[src/rtl/ttl_memory_cell.sv]
// Single key/value cache slot with a valid flag, a countdown TTL and a combinational key match.
// Latency: write/delete/expiry visible one cycle after the strobe edge; hit_out is combinational.
// Backpressure: none; strobes are always accepted. Optional macro TTL_MEMORY_CELL_REFRESH_EN adds touch_op.
module ttl_memory_cell #(
  parameter int KEY_WIDTH   = 8,
  parameter int VALUE_WIDTH = 64,
  parameter int TTL_WIDTH   = 32,
  parameter int TICK_DIV    = 1024
) (
  input  logic                   clk,
  input  logic                   rst,
  input  logic                   write_op,
  input  logic                   delete_op,
`ifdef TTL_MEMORY_CELL_REFRESH_EN
  input  logic                   touch_op,
`endif
  input  logic [KEY_WIDTH-1:0]   key_in,
  input  logic [VALUE_WIDTH-1:0] value_in,
  input  logic [TTL_WIDTH-1:0]   ttl_in,
  input  logic [KEY_WIDTH-1:0]   lookup_key,
  output logic [KEY_WIDTH-1:0]   key_out,
  output logic [VALUE_WIDTH-1:0] value_out,
  output logic [TTL_WIDTH-1:0]   ttl_out,
  output logic                   used_out,
  output logic                   hit_out,
  output logic                   expired_pulse
);

  localparam int PW = (TICK_DIV > 1) ? $clog2(TICK_DIV) : 1;
  localparam logic [PW-1:0] PRESC_MAX = PW'(TICK_DIV - 1);

  typedef enum logic [1:0] {
    FREE          = 2'd0,
    VALID_TTL     = 2'd1,
    VALID_PERSIST = 2'd2
  } state_t;

  state_t                 state_q, state_d;
  logic [KEY_WIDTH-1:0]   key_q, key_d;
  logic [VALUE_WIDTH-1:0] value_q, value_d;
  logic [TTL_WIDTH-1:0]   ttl_q, ttl_d;
  logic [PW-1:0]          presc_q, presc_d;
  logic                   pulse_q, pulse_d;
  logic                   tick;
  logic                   do_touch;
  logic [TTL_WIDTH-1:0]   reload_val;

`ifdef TTL_MEMORY_CELL_REFRESH_EN
  logic [TTL_WIDTH-1:0]   reload_q, reload_d;

  // Lifetime captured at write time, restored by touch_op.
  always_ff @(posedge clk or posedge rst) begin
    if (rst) reload_q <= '0;
    else     reload_q <= reload_d;
  end

  assign reload_d   = write_op ? ttl_in : reload_q;
  assign do_touch   = touch_op;
  assign reload_val = reload_q;
`else
  assign do_touch   = 1'b0;
  assign reload_val = '0;
`endif

  assign tick = (state_q == VALID_TTL) && (presc_q == PRESC_MAX);

  // State and datapath registers; reset aborts any countdown without a pulse.
  always_ff @(posedge clk or posedge rst) begin
    if (rst) begin
      state_q <= FREE;
      key_q   <= '0;
      value_q <= '0;
      ttl_q   <= '0;
      presc_q <= '0;
      pulse_q <= 1'b0;
    end else begin
      state_q <= state_d;
      key_q   <= key_d;
      value_q <= value_d;
      ttl_q   <= ttl_d;
      presc_q <= presc_d;
      pulse_q <= pulse_d;
    end
  end

  // Next state: write beats delete beats touch beats the expiry tick.
  always_comb begin
    state_d = state_q;
    key_d   = key_q;
    value_d = value_q;
    ttl_d   = ttl_q;
    presc_d = presc_q;
    pulse_d = 1'b0;
    if (write_op) begin
      key_d   = key_in;
      value_d = value_in;
      presc_d = '0;
      ttl_d   = ttl_in;
      state_d = (ttl_in != '0) ? VALID_TTL : VALID_PERSIST;
    end else if (delete_op) begin
      state_d = FREE;
      key_d   = '0;
      value_d = '0;
      ttl_d   = '0;
      presc_d = '0;
    end else if (do_touch && state_q == VALID_TTL) begin
      ttl_d   = reload_val;
      presc_d = '0;
    end else if (state_q == VALID_TTL) begin
      if (tick) begin
        presc_d = '0;
        if (ttl_q > TTL_WIDTH'(1)) begin
          ttl_d = ttl_q - TTL_WIDTH'(1);
        end else begin
          // Final tick: free the slot and report the expiry once.
          state_d = FREE;
          key_d   = '0;
          value_d = '0;
          ttl_d   = '0;
          pulse_d = 1'b1;
        end
      end else begin
        presc_d = presc_q + PW'(1);
      end
    end
  end

  assign key_out       = key_q;
  assign value_out     = value_q;
  assign ttl_out       = ttl_q;
  assign used_out      = (state_q != FREE);
  assign hit_out       = used_out && (key_q == lookup_key);
  assign expired_pulse = pulse_q;

endmodule

[config.mk]
export PLATFORM = asap7
export DESIGN_NAME = ttl_memory_cell
export DESIGN_NICKNAME = d
export VERILOG_FILES = /design/src/rtl/ttl_memory_cell.sv
export SDC_FILE = /design/constraint.sdc
export NUM_CORES = 1
export LEC_CHECK = 0
export BUFFER_PORTS_ARGS = -buffer_cell BUFx4_ASAP7_75t_R
export CAP_MARGIN = 20
export CORE_AREA = 1.2 1.2 15 15.2
export CORNER = BC
export DETAILED_ROUTE_END_ITERATION = 10
export DIE_AREA = 0 0 16.2 16.4
export PLACE_DENSITY = 0.75
export SYNTH_ARGS = -nofsm -noshare
export SYNTH_HDL_FRONTEND = slang
export SYNTH_SLANG_ARGS = --single-unit
export TNS_END_PERCENT = 1
[constraint.sdc]
# times in ps, capacitances in fF
create_clock -name clk -period 389 [get_ports clk]
set_input_delay 38.9 -clock clk [delete_from_list [all_inputs] [get_ports clk]]
set_output_delay 38.9 -clock clk [all_outputs]
set_load 5 [all_outputs]
==> qor.yml, run 1 <==
synth_top_area_cell: "DFFASRHQNx1"
portBuffers: 222
fin_setup_tns_ps: 0
async_flop_share_pct: 100.0
postRouteAntennaNets: 0
slew_headroom_pct: 21.83
hold_viol: 0
ios: 223
clock_sinks: 117
tritoncts: "done"
synth_area_leaders: "DFFASRHQNx1, AO22x1, INVx1, AO22x2, AO32x1"
max-vdd-ir-drop_mv: 3.346
ys_dominant_reg_cell: "DFFASRHQNx1"
cp.required_ps: 443
dpl.hpwl_um: 1795
avgSynthCellArea_sq_um: 0.1542
routedWlPerCell_um: 2.304
grt_pass1_vias: 7164
diodes: 0
ctsHoldBuffers: 75
finalCriticalPeriod_ps: 330.3
clk_path_buf_depth: 2
drive_above_1_share_pct: 41.74
worst_pin_slew_ps: 250.2
tritoncts.num_buffers: 17
fillers: 857
r2r_start: "presc_q[3]$_DFFE_PP0P_"
dr.pass1.iters: 4
crit_start: "presc_q[3]$_DFFE_PP0P_"
fp.coreArea_sq_um: 188.9
skew_ps: 4.129
worstPathArrival_ps: 384
die_width_um: 16.20
overflow: 0
clock-root-buffer: "BUFx4"
grtUsageTotal_pct: 11.40
critical_path.max_fanout: 77
drv_cap: 0
powerDensity_nw_per_um2: 10620
htreeDepth: 4
hold_path_startpoint: "ttl_in[2]"
power.leakage_nw: 59.31
ys_warn_count: 1
area_growth_pct: 43.46
design.die.area_sq_um: 265.7
slew_viol_final: 0
finalWirelength_um: 2509
ys_types: 38
min_period_over_period_pct: 84.91
clk_pin_slew_ps: 11
hold_path_class: "input port to flip-flop"
syn_inst: 576
finalNetCount: 1091
synth_commonest_cells: "DFFASRHQNx1, INVx1, AO22x1"
finalSetupViolCount: 0
die-height_um: 16.40
crit_type: "flip-flop to flip-flop"
gp_congestion: 0.5496
rows: 51
grt_pass1_wl_um: 3868
netlist.area_leader.share_pct: 49.95
vias_per_cell: 7.117
crit_path_end_kind: "flip-flop"
grt_start_max_net_pins: 78
yosysSeqAreaShare_pct: 49.95
start_util_pct: 47.01
remaining_drc_errors: 0
startpoint_type: "flip-flop"
initialDrtViolationCount: 270
timing.fmax_mhz: 3028
status: "finished clean"
hold_slack_ps: 2.469
vias: 7750
cts_resized: 0
insertion_delay_ps: 61
rsz0062_at_grt: "false"
syn_area_sq_um: 88.79
synth-seq-cells: 117
cts_setup_buffers: 0
==> critical path, cell delays in order, from the launching register on <==
cell and delay, ps:
DFFASRHQNx1 49, OR5x1 48, OR5x2 62, NAND2x2 19, NAND2x2 31, AO22x1 51
==> metrics by stage <==
step                power (W)  cells  area [sq um]  setup WS (ps)  utilization, %
global placement    0.0007930    982         116.6          95.16           61.73
CTS                  0.001352   1088         127.3          88.65           67.41
detailed placement  0.0007965    982         116.6          89.42           61.73
finish               0.001352   1089         127.4          58.70           67.45
global route         0.001387   1089         127.4          56.68           67.45
floorplan           0.0006642    692         93.87          133.4               -
==> cell usage in the layout, fill, tap and decap left out, types with 20 or more instances in the layout <==
master / n
BUFx4: 223
DFFASRHQNx1: 117
TIEHIx1: 117
INVx1: 116
BUFx2: 76
AO22x1: 57
AO22x2: 30
AND4x1: 26
AO32x1: 23
AND3x1: 20
==> sequential cells by signal, summed over array words and instances, names as in the netlist <==
name	flops
expired_pulse	1
key_out	8
presc_q	10
state_q	2
ttl_out	32
value_out	64
==> where the power goes <==
group          internal (W)  switching (W)  total, W
clock              0.000336       0.000205  0.000541
sequential         0.000395      0.0000353  0.000430
combinational      0.000183       0.000198  0.000381
total              0.000914       0.000438   0.00135
==> kinds of logic (layout without fill, tap and decap cells) <==
logic type	after synthesis	count (layout)	synth area share, %
buffers and inverters	157	452	9.655
AOI/OAI and AO/OA	148	148	21.82
and+or+nand+nor	140	140	16.17
DFF	117	117	49.95
xor gates and xnor gates	13	13	2.348
other	1	117	0.04926
==> area by class of cell <==
type,count,area [sq um],area share [%]
tap,102,2.974,2.335
inverter,117,5.132,4.029
clock inverter,9,0.7873,0.6181
timing repair buffer,304,28.72,22.55
sequential,117,44.35,34.82
clock buffer,22,4.476,3.514
tie,117,5.118,4.017
multi-input combinational,301,35.82,28.12
==> path summary, 6_finish.rpt <==
check                                             to  slack [ps]  cells after the start
setup / recovery              key_out[5]$_DFFE_PP0P_          59                      5
hold / removal                ttl_out[2]$_DFFE_PP0P_           2                      2
setup reg to reg              key_out[5]$_DFFE_PP0P_          59                      5
hold reg to reg               presc_q[0]$_DFFE_PP0P_          46                      1
max in group asynchronous     ttl_out[2]$_DFFE_PP0P_         326                      3
min in group asynchronous  value_out[36]$_DFFE_PP0P_          22                      3
==> routing by layer <==
metal	vias to the layer above	track usage (%)	routed length, um
M7	-	0	0
M6	0	0	0
M5	0	3.533	110
M2	4154	25.91	845
M3	736	22.43	1156
M1	2750	-	-
M4	110	4.119	396
Power figures use the tool's default switching activity.
==> run 2, diff against run 1 <==
--- a/config.mk
+++ b/config.mk
@@ -5,13 +5,14 @@
 export SDC_FILE = /design/constraint.sdc
 export NUM_CORES = 1
 export LEC_CHECK = 0
+export ABC_AREA = 1
 export BUFFER_PORTS_ARGS = -buffer_cell BUFx4_ASAP7_75t_R
 export CAP_MARGIN = 20
-export CORE_AREA = 1.2 1.2 15 15.2
+export CORE_AREA = 1.2 1.2 15.9 16.1
 export CORNER = BC
 export DETAILED_ROUTE_END_ITERATION = 10
-export DIE_AREA = 0 0 16.2 16.4
-export PLACE_DENSITY = 0.75
+export DIE_AREA = 0 0 17.1 17.3
+export PLACE_DENSITY = 0.74
 export SYNTH_ARGS = -nofsm -noshare
 export SYNTH_HDL_FRONTEND = slang
 export SYNTH_SLANG_ARGS = --single-unit
==> constraint.sdc (replaced) <==
# times in ps, capacitances in fF
create_clock -name clk -period 310 [get_ports clk]
set_input_delay 31 -clock clk [delete_from_list [all_inputs] [get_ports clk]]
set_output_delay 31 -clock clk [all_outputs]
set_load 5 [all_outputs]
==> run 2 against run 1 <==
Effect of this change: area after synthesis up 14%; global-route usage decreased by 0.56 points; hold slack worse by 1.1 ps; clock power rose by 30%; sequential cell count stayed put; via count grew 9.2%; synthesized cell count rose by 32%; final cell count up 27%; critical path depth up 3; highest routed layer unchanged.
==> qor.yml, run 2 <==
finalSetupViolCount: 0
routedWlPerCell_um: 1.903
overflow: 0
initialDrtViolationCount: 159
yosysSeqAreaShare_pct: 43.71
largest_reg_flops: 64
synth_commonest_cells: "INVx1, DFFASRHQNx1, NAND2x1"
grt_pass1_wl_um: 4174
power.leakage_nw: 72.25
final_core_util_pct: 69.65
min_to: "ttl_out[14]$_DFFE_PP0P_"
ys_types: 31
p_comb_share_pct: 31.5
tritoncts.num_buffers: 17
syn_inst: 759
hold_viol: 0
dr_wl_m4_um: 315
skew_ps: 4.399
dr.pass1.iters: 4
grtUsageTotal_pct: 10.84
async_flop_share_pct: 100.0
cpMostUsedCell: "NAND2x1"
clk_pin_slew_ps: 12
reg2reg_depth: 8
hold_path_class: "input port to flip-flop"
grt_pass1_vias: 8029
dpl.hpwl_um: 1920
final_cell_mix: "BUFx4, INVx1, BUFx2, DFFASRHQNx1, TIEHIx1"
clk_path_buf_depth: 2
dr_wl_m3_um: 1298
critical-path-max-stage-delay_ps: 50
insertion_delay_ps: 62
synth_top_area_cell: "DFFASRHQNx1"
die_width_um: 17.10
finalNetCount: 1381
final_common_cell: "BUFx4"
crit_buf_inv: 1
status: "finished clean"
drv_cap: 0
start_util_pct: 47.55
drt-m2-wl_um: 926
avgSynthCellArea_sq_um: 0.1337
path_cells: "NAND2x1 -> NOR2x1 -> NAND2x1 -> NOR3x1 -> AOI21x1 -> NOR2x2 -> BUFx6f -> OAI22x1"
yosysMostFrequentCell: "INVx1"
ys_warn_count: 1
crit_type: "flip-flop to flip-flop"
cp.required_ps: 354
finalWirelength_um: 2638
multi_input_area_sq_um: 45.37
clock_sinks: 117
fillers: 1067
tritoncts: "done"
ios: 223
crit_slowest_cell: "DFFASRHQNx1"
postRouteAntennaNets: 0
p_switching_w: 0.0006307
crit_path_end_kind: "flip-flop"
reg2reg_setup_slack_ps: 44
portBuffers: 222
timing.fmax_mhz: 3763
rows: 54
rsz0062_at_grt: "false"
vias_per_cell: 6.108
finalCriticalPeriod_ps: 265.8
pwr-share-clk_pct: 38.6
die-height_um: 17.30
ys_dominant_reg_cell: "DFFASRHQNx1"
r2r_start: "ttl_out[9]$_DFFE_PP0P_"
critical_path.max_fanout: 47
fin_setup_tns_ps: 0
slew_viol_final: 0
netlist.area_leader.share_pct: 43.71
htreeDepth: 4
switching_share_pct: 34.47
worstPathArrival_ps: 310
regArea_sq_um: 44.35
worst_pin_slew_ps: 187.1
vias: 8465
synth_area_leaders: "DFFASRHQNx1, OAI22x1, INVx1, NAND2x1, AOI21x1"
grt_start_max_net_pins: 49
worst_r2r_endpoint: "value_out[0]$_DFFE_PP0P_"
min_period_over_period_pct: 85.73
max-vdd-ir-drop_mv: 3.553
synth-seq-cells: 117
startpoint_type: "flip-flop"
area_growth_pct: 46.46
fp.coreArea_sq_um: 213.4
drive_above_1_share_pct: 38.26
design.die.area_sq_um: 295.8
powerDensity_nw_per_um2: 12310
syn_area_sq_um: 101.5
slew_headroom_pct: 41.54
remaining_drc_errors: 0
gp_congestion: 0.5648
critPathTopFamily: "simple AND/OR/NAND/NOR gates"
seqPwrFrac_pct: 29.9
diodes: 0
min_path_cells: 4
hold_path_startpoint: "ttl_in[14]"
clock-root-buffer: "BUFx4"
p_int_w: 0.001199
run 2: cell type report:
cell class | instances | area share [%]
Clock buffer | 24 | 3.218
Clock inverter | 8 | 0.4710
Inverter | 203 | 6.015
Multi-Input combinational cell | 408 | 30.53
Sequential cell | 117 | 29.85
Tap cell | 108 | 2.119
Tie cell | 117 | 3.444
Timing Repair Buffer | 401 | 24.35
run 2: tightest hold or removal path: cells and delay by family:
family          cells  cell delay, ps
buf+inv             2              28
compound gates      2              15
run 2: worst max path at each step:
stage	startpoint	to	slack [ps]	depth (start not counted)
2_1_floorplan	rst	expired_pulse$_DFF_PP0_	62	1
3_3_place_gp	ttl_out[9]$_DFFE_PP0P_	value_out[60]$_DFFE_PP0P_	71	8
3_5_place_dp	ttl_out[0]$_DFFE_PP0P_	ttl_out[23]$_DFFE_PP0P_	69	9
4_1_cts	key_out[6]$_DFFE_PP0P_	hit_out	62	5
5_1_grt	presc_q[0]$_DFFE_PP0P_	ttl_out[8]$_DFFE_PP0P_	52	7
6_report	ttl_out[9]$_DFFE_PP0P_	value_out[0]$_DFFE_PP0P_	44	8
run 2: power groups by stage:
stage	sequential (W)	clock, W	combinational (W)
floorplan	0.000552	0	0.000353
CTS	0.000547	0.000710	0.000576
global placement	0.000554	0	0.000526
detailed placement	0.000555	0	0.000528
finish	0.000547	0.000706	0.000577
global route	0.000551	0.000730	0.000600
run 2: kinds of logic (layout without fill, tap and decap cells):
family / Yosys count / count (layout) / synth area share (%)
compound gates: 170 / 170 / 21.78
xor+xnor: 25 / 25 / 3.952
flops: 117 / 117 / 43.71
buf+inv: 233 / 636 / 11.58
simple gates: 213 / 213 / 18.93
other cells: 1 / 117 / 0.04311
run 2: what timing repair did:
item                                   CTS  global route
setup buffers                            0             0
gates resized for setup                  0             0
endpoints found under the hold margin  113             1
hold buffers                           165             1
run 2: stage by stage:
step | setup slack (ps) | hold slack (ps) | power [W] | instance area (sq um) | std cells
finish | 44.23 | 1.399 | 0.001830 | 148.6 | 1386
CTS | 62.38 | 0.02671 | 0.001832 | 148.5 | 1385
global route | 51.92 | 0.05760 | 0.001880 | 148.6 | 1386
floorplan | 62.35 | 31.71 | 0.0009054 | 106.5 | 875
detailed placement | 69.17 | 37.49 | 0.001083 | 131.0 | 1188
global placement | 71.18 | 36.99 | 0.001080 | 131.0 | 1188
run 2: metal layers:
layer  up-vias  share of wire, %  track usage (%)
M1        3242                 -                -
M5           0               3.7            2.844
M7           -                 0                0
M6           0                 0                0
M3         598                49            22.22
M2        4521                35            24.31
M4         104                12            3.504
==> run 3, diff against run 2 <==
--- a/config.mk
+++ b/config.mk
@@ -13,6 +13,7 @@
 export DETAILED_ROUTE_END_ITERATION = 10
 export DIE_AREA = 0 0 17.1 17.3
 export PLACE_DENSITY = 0.74
+export REMOVE_ABC_BUFFERS = 1
 export SYNTH_ARGS = -nofsm -noshare
 export SYNTH_HDL_FRONTEND = slang
 export SYNTH_SLANG_ARGS = --single-unit
==> run 3 against run 2 <==
Effect of this change: sequential cell count did not move; hold slack improved by 0.98 ps; power down 3.8%; clock power down 9.9%; non-clock buffer count is 1 higher; final cell count about the same; largest cell class unchanged; global-route usage decreased by 0.070 points; highest routed layer unchanged; clock skew is 0.75 ps lower; utilization about the same; design area barely moved; register-to-register slack got worse by 2 ps.
==> qor.yml, run 3 (synthesis results as in run 2) <==
powerDensity_nw_per_um2: 11850
fillers: 1033
critical-path-max-stage-delay_ps: 50
vias_per_cell: 6.115
ios: 223
min_path_cells: 4
postLayoutCellArea_sq_um: 148.6
grt_pass1_vias: 8235
placed_area_sq_um: 130.7
critical_path.max_fanout: 37
portBuffers: 222
ctsHoldBuffers: 157
hold_path_class: "input port to flip-flop"
reg2reg_depth: 8
drive_above_1_share_pct: 38.31
finalCriticalPeriod_ps: 267.5
multi_input_area_sq_um: 45.37
status: "finished clean"
worst_pin_slew_ps: 150.8
insertion_delay_ps: 61
dpl.hpwl_um: 1841
reg2reg_setup_slack_ps: 42
hold_slack_ps: 2.383
cts_setup_buffers: 0
crit_type: "flip-flop to flip-flop"
worstPathArrival_ps: 312
crit_path_end_kind: "flip-flop"
max-vdd-ir-drop_mv: 5.636
htreeDepth: 4
overflow: 0
finalWirelength_um: 2607
routedWlPerCell_um: 1.880
drv_cap: 0
crit_slowest_cell: "DFFASRHQNx1"
power.leakage_nw: 71.45
vias: 8482
hold_viol: 0
min_period_over_period_pct: 86.29
die_width_um: 17.10
slew_viol_final: 0
remaining_drc_errors: 0
rows: 54
postRouteAntennaNets: 0
clock_sinks: 117
startpoint_type: "flip-flop"
dr.pass1.iters: 4
area_growth_pct: 46.42
hold_path_startpoint: "ttl_in[6]"
grtUsageTotal_pct: 10.77
finalNonFillerCells: 1387
fp.coreArea_sq_um: 213.4
cpMostUsedCell: "NAND2x1"
worst_r2r_endpoint: "ttl_out[7]$_DFFE_PP0P_"
gp_congestion: 0.5572
largest_reg_flops: 64
start_util_pct: 47.55
final_core_util_pct: 69.63
clock-root-buffer: "BUFx4"
rsz0062_at_grt: "false"
initialDrtViolationCount: 175
place_inst: 1185
finalNetCount: 1382
tritoncts: "done"
timing.fmax_mhz: 3738
diodes: 0
die-height_um: 17.30
path_cells: "NAND2x1 -> NOR2x1 -> NAND2x1 -> NOR3x1 -> AOI21x1 -> BUFx3 -> NAND2x1 -> AOI22x1"
final_common_cell: "BUFx4"
clk_pin_slew_ps: 12
cp.required_ps: 354
design.die.area_sq_um: 295.8
finalSetupViolCount: 0
cts_resized: 0
regArea_sq_um: 44.35
tritoncts.num_buffers: 17
skew_ps: 3.645
grt_pass1_wl_um: 4149
grt_start_max_net_pins: 74
min_to: "ttl_out[6]$_DFFE_PP0P_"
clk_path_buf_depth: 2
r2r_start: "ttl_out[19]$_DFFE_PP0P_"
final_cell_mix: "BUFx4, INVx1, BUFx2, DFFASRHQNx1, TIEHIx1"
slew_headroom_pct: 52.88
[run 3: worst max-delay path by stage]
stage | start | to | depth (start not counted)
after floorplan | presc_q[2]$_DFFE_PP0P_ | key_out[0]$_DFFE_PP0P_ | 7
after global placement | ttl_out[9]$_DFFE_PP0P_ | ttl_out[7]$_DFFE_PP0P_ | 8
after detailed placement | ttl_out[10]$_DFFE_PP0P_ | ttl_out[7]$_DFFE_PP0P_ | 8
after CTS | ttl_out[9]$_DFFE_PP0P_ | ttl_out[11]$_DFFE_PP0P_ | 8
after global routing | ttl_out[9]$_DFFE_PP0P_ | ttl_out[11]$_DFFE_PP0P_ | 8
final | ttl_out[19]$_DFFE_PP0P_ | ttl_out[7]$_DFFE_PP0P_ | 8
[run 3: metal layers]
| layer | part of all wire (%) | GRT usage (%) | vias up | wire length (um) |
|---|---|---|---|---|
| M2 | 33 | 21.64 | 4527 | 873 |
| M4 | 14 | 6.671 | 125 | 376 |
| M6 | 0 | 0 | 0 | 0 |
| M5 | 4.3 | 3.211 | 0 | 111 |
| M1 | - | - | 3244 | - |
| M3 | 48 | 21.37 | 586 | 1245 |
| M7 | 0 | 0 | - | 0 |
[run 3: worst max-delay path: cells and delay by family (launching register included)]
kind | cells | cell delay, ps
buffers and inverters | 1 | 46
AO/OA/AOI/OAI | 2 | 32
flip-flops | 1 | 50
AND/OR/NAND/NOR | 5 | 95
[run 3: layout make-up]
type                    instances  share of cell area (%)
clock inverters                14                   1.364
clock buffers                  18                   2.316
repair buffers                402                   24.34
well taps                     108                   2.120
flip-flops and latches        117                   29.86
inverters                     203                   6.016
tie cells                     117                   3.445
multi-input cells             408                   30.54
[run 3: power breakdown]
| group | total, W | switching, W | leakage [nW] | internal, W |
|---|---|---|---|---|
| sequential | 0.000547 | 0.0000568 | 13.2 | 0.000491 |
| combinational | 0.000576 | 0.000315 | 53.8 | 0.000262 |
| clock | 0.000636 | 0.000295 | 4.35 | 0.000342 |
[run 3: metrics by stage]
step | setup WS [ps] | total power [W] | TNS [ps]
after floorplan | -346.3 | 0.0009148 | -27320
after global placement | 60.85 | 0.001079 | 0
after detailed placement | 57.72 | 0.001082 | 0
after CTS | 54.74 | 0.001758 | 0
after global routing | 35.34 | 0.001811 | 0
final | 42.50 | 0.001760 | 0
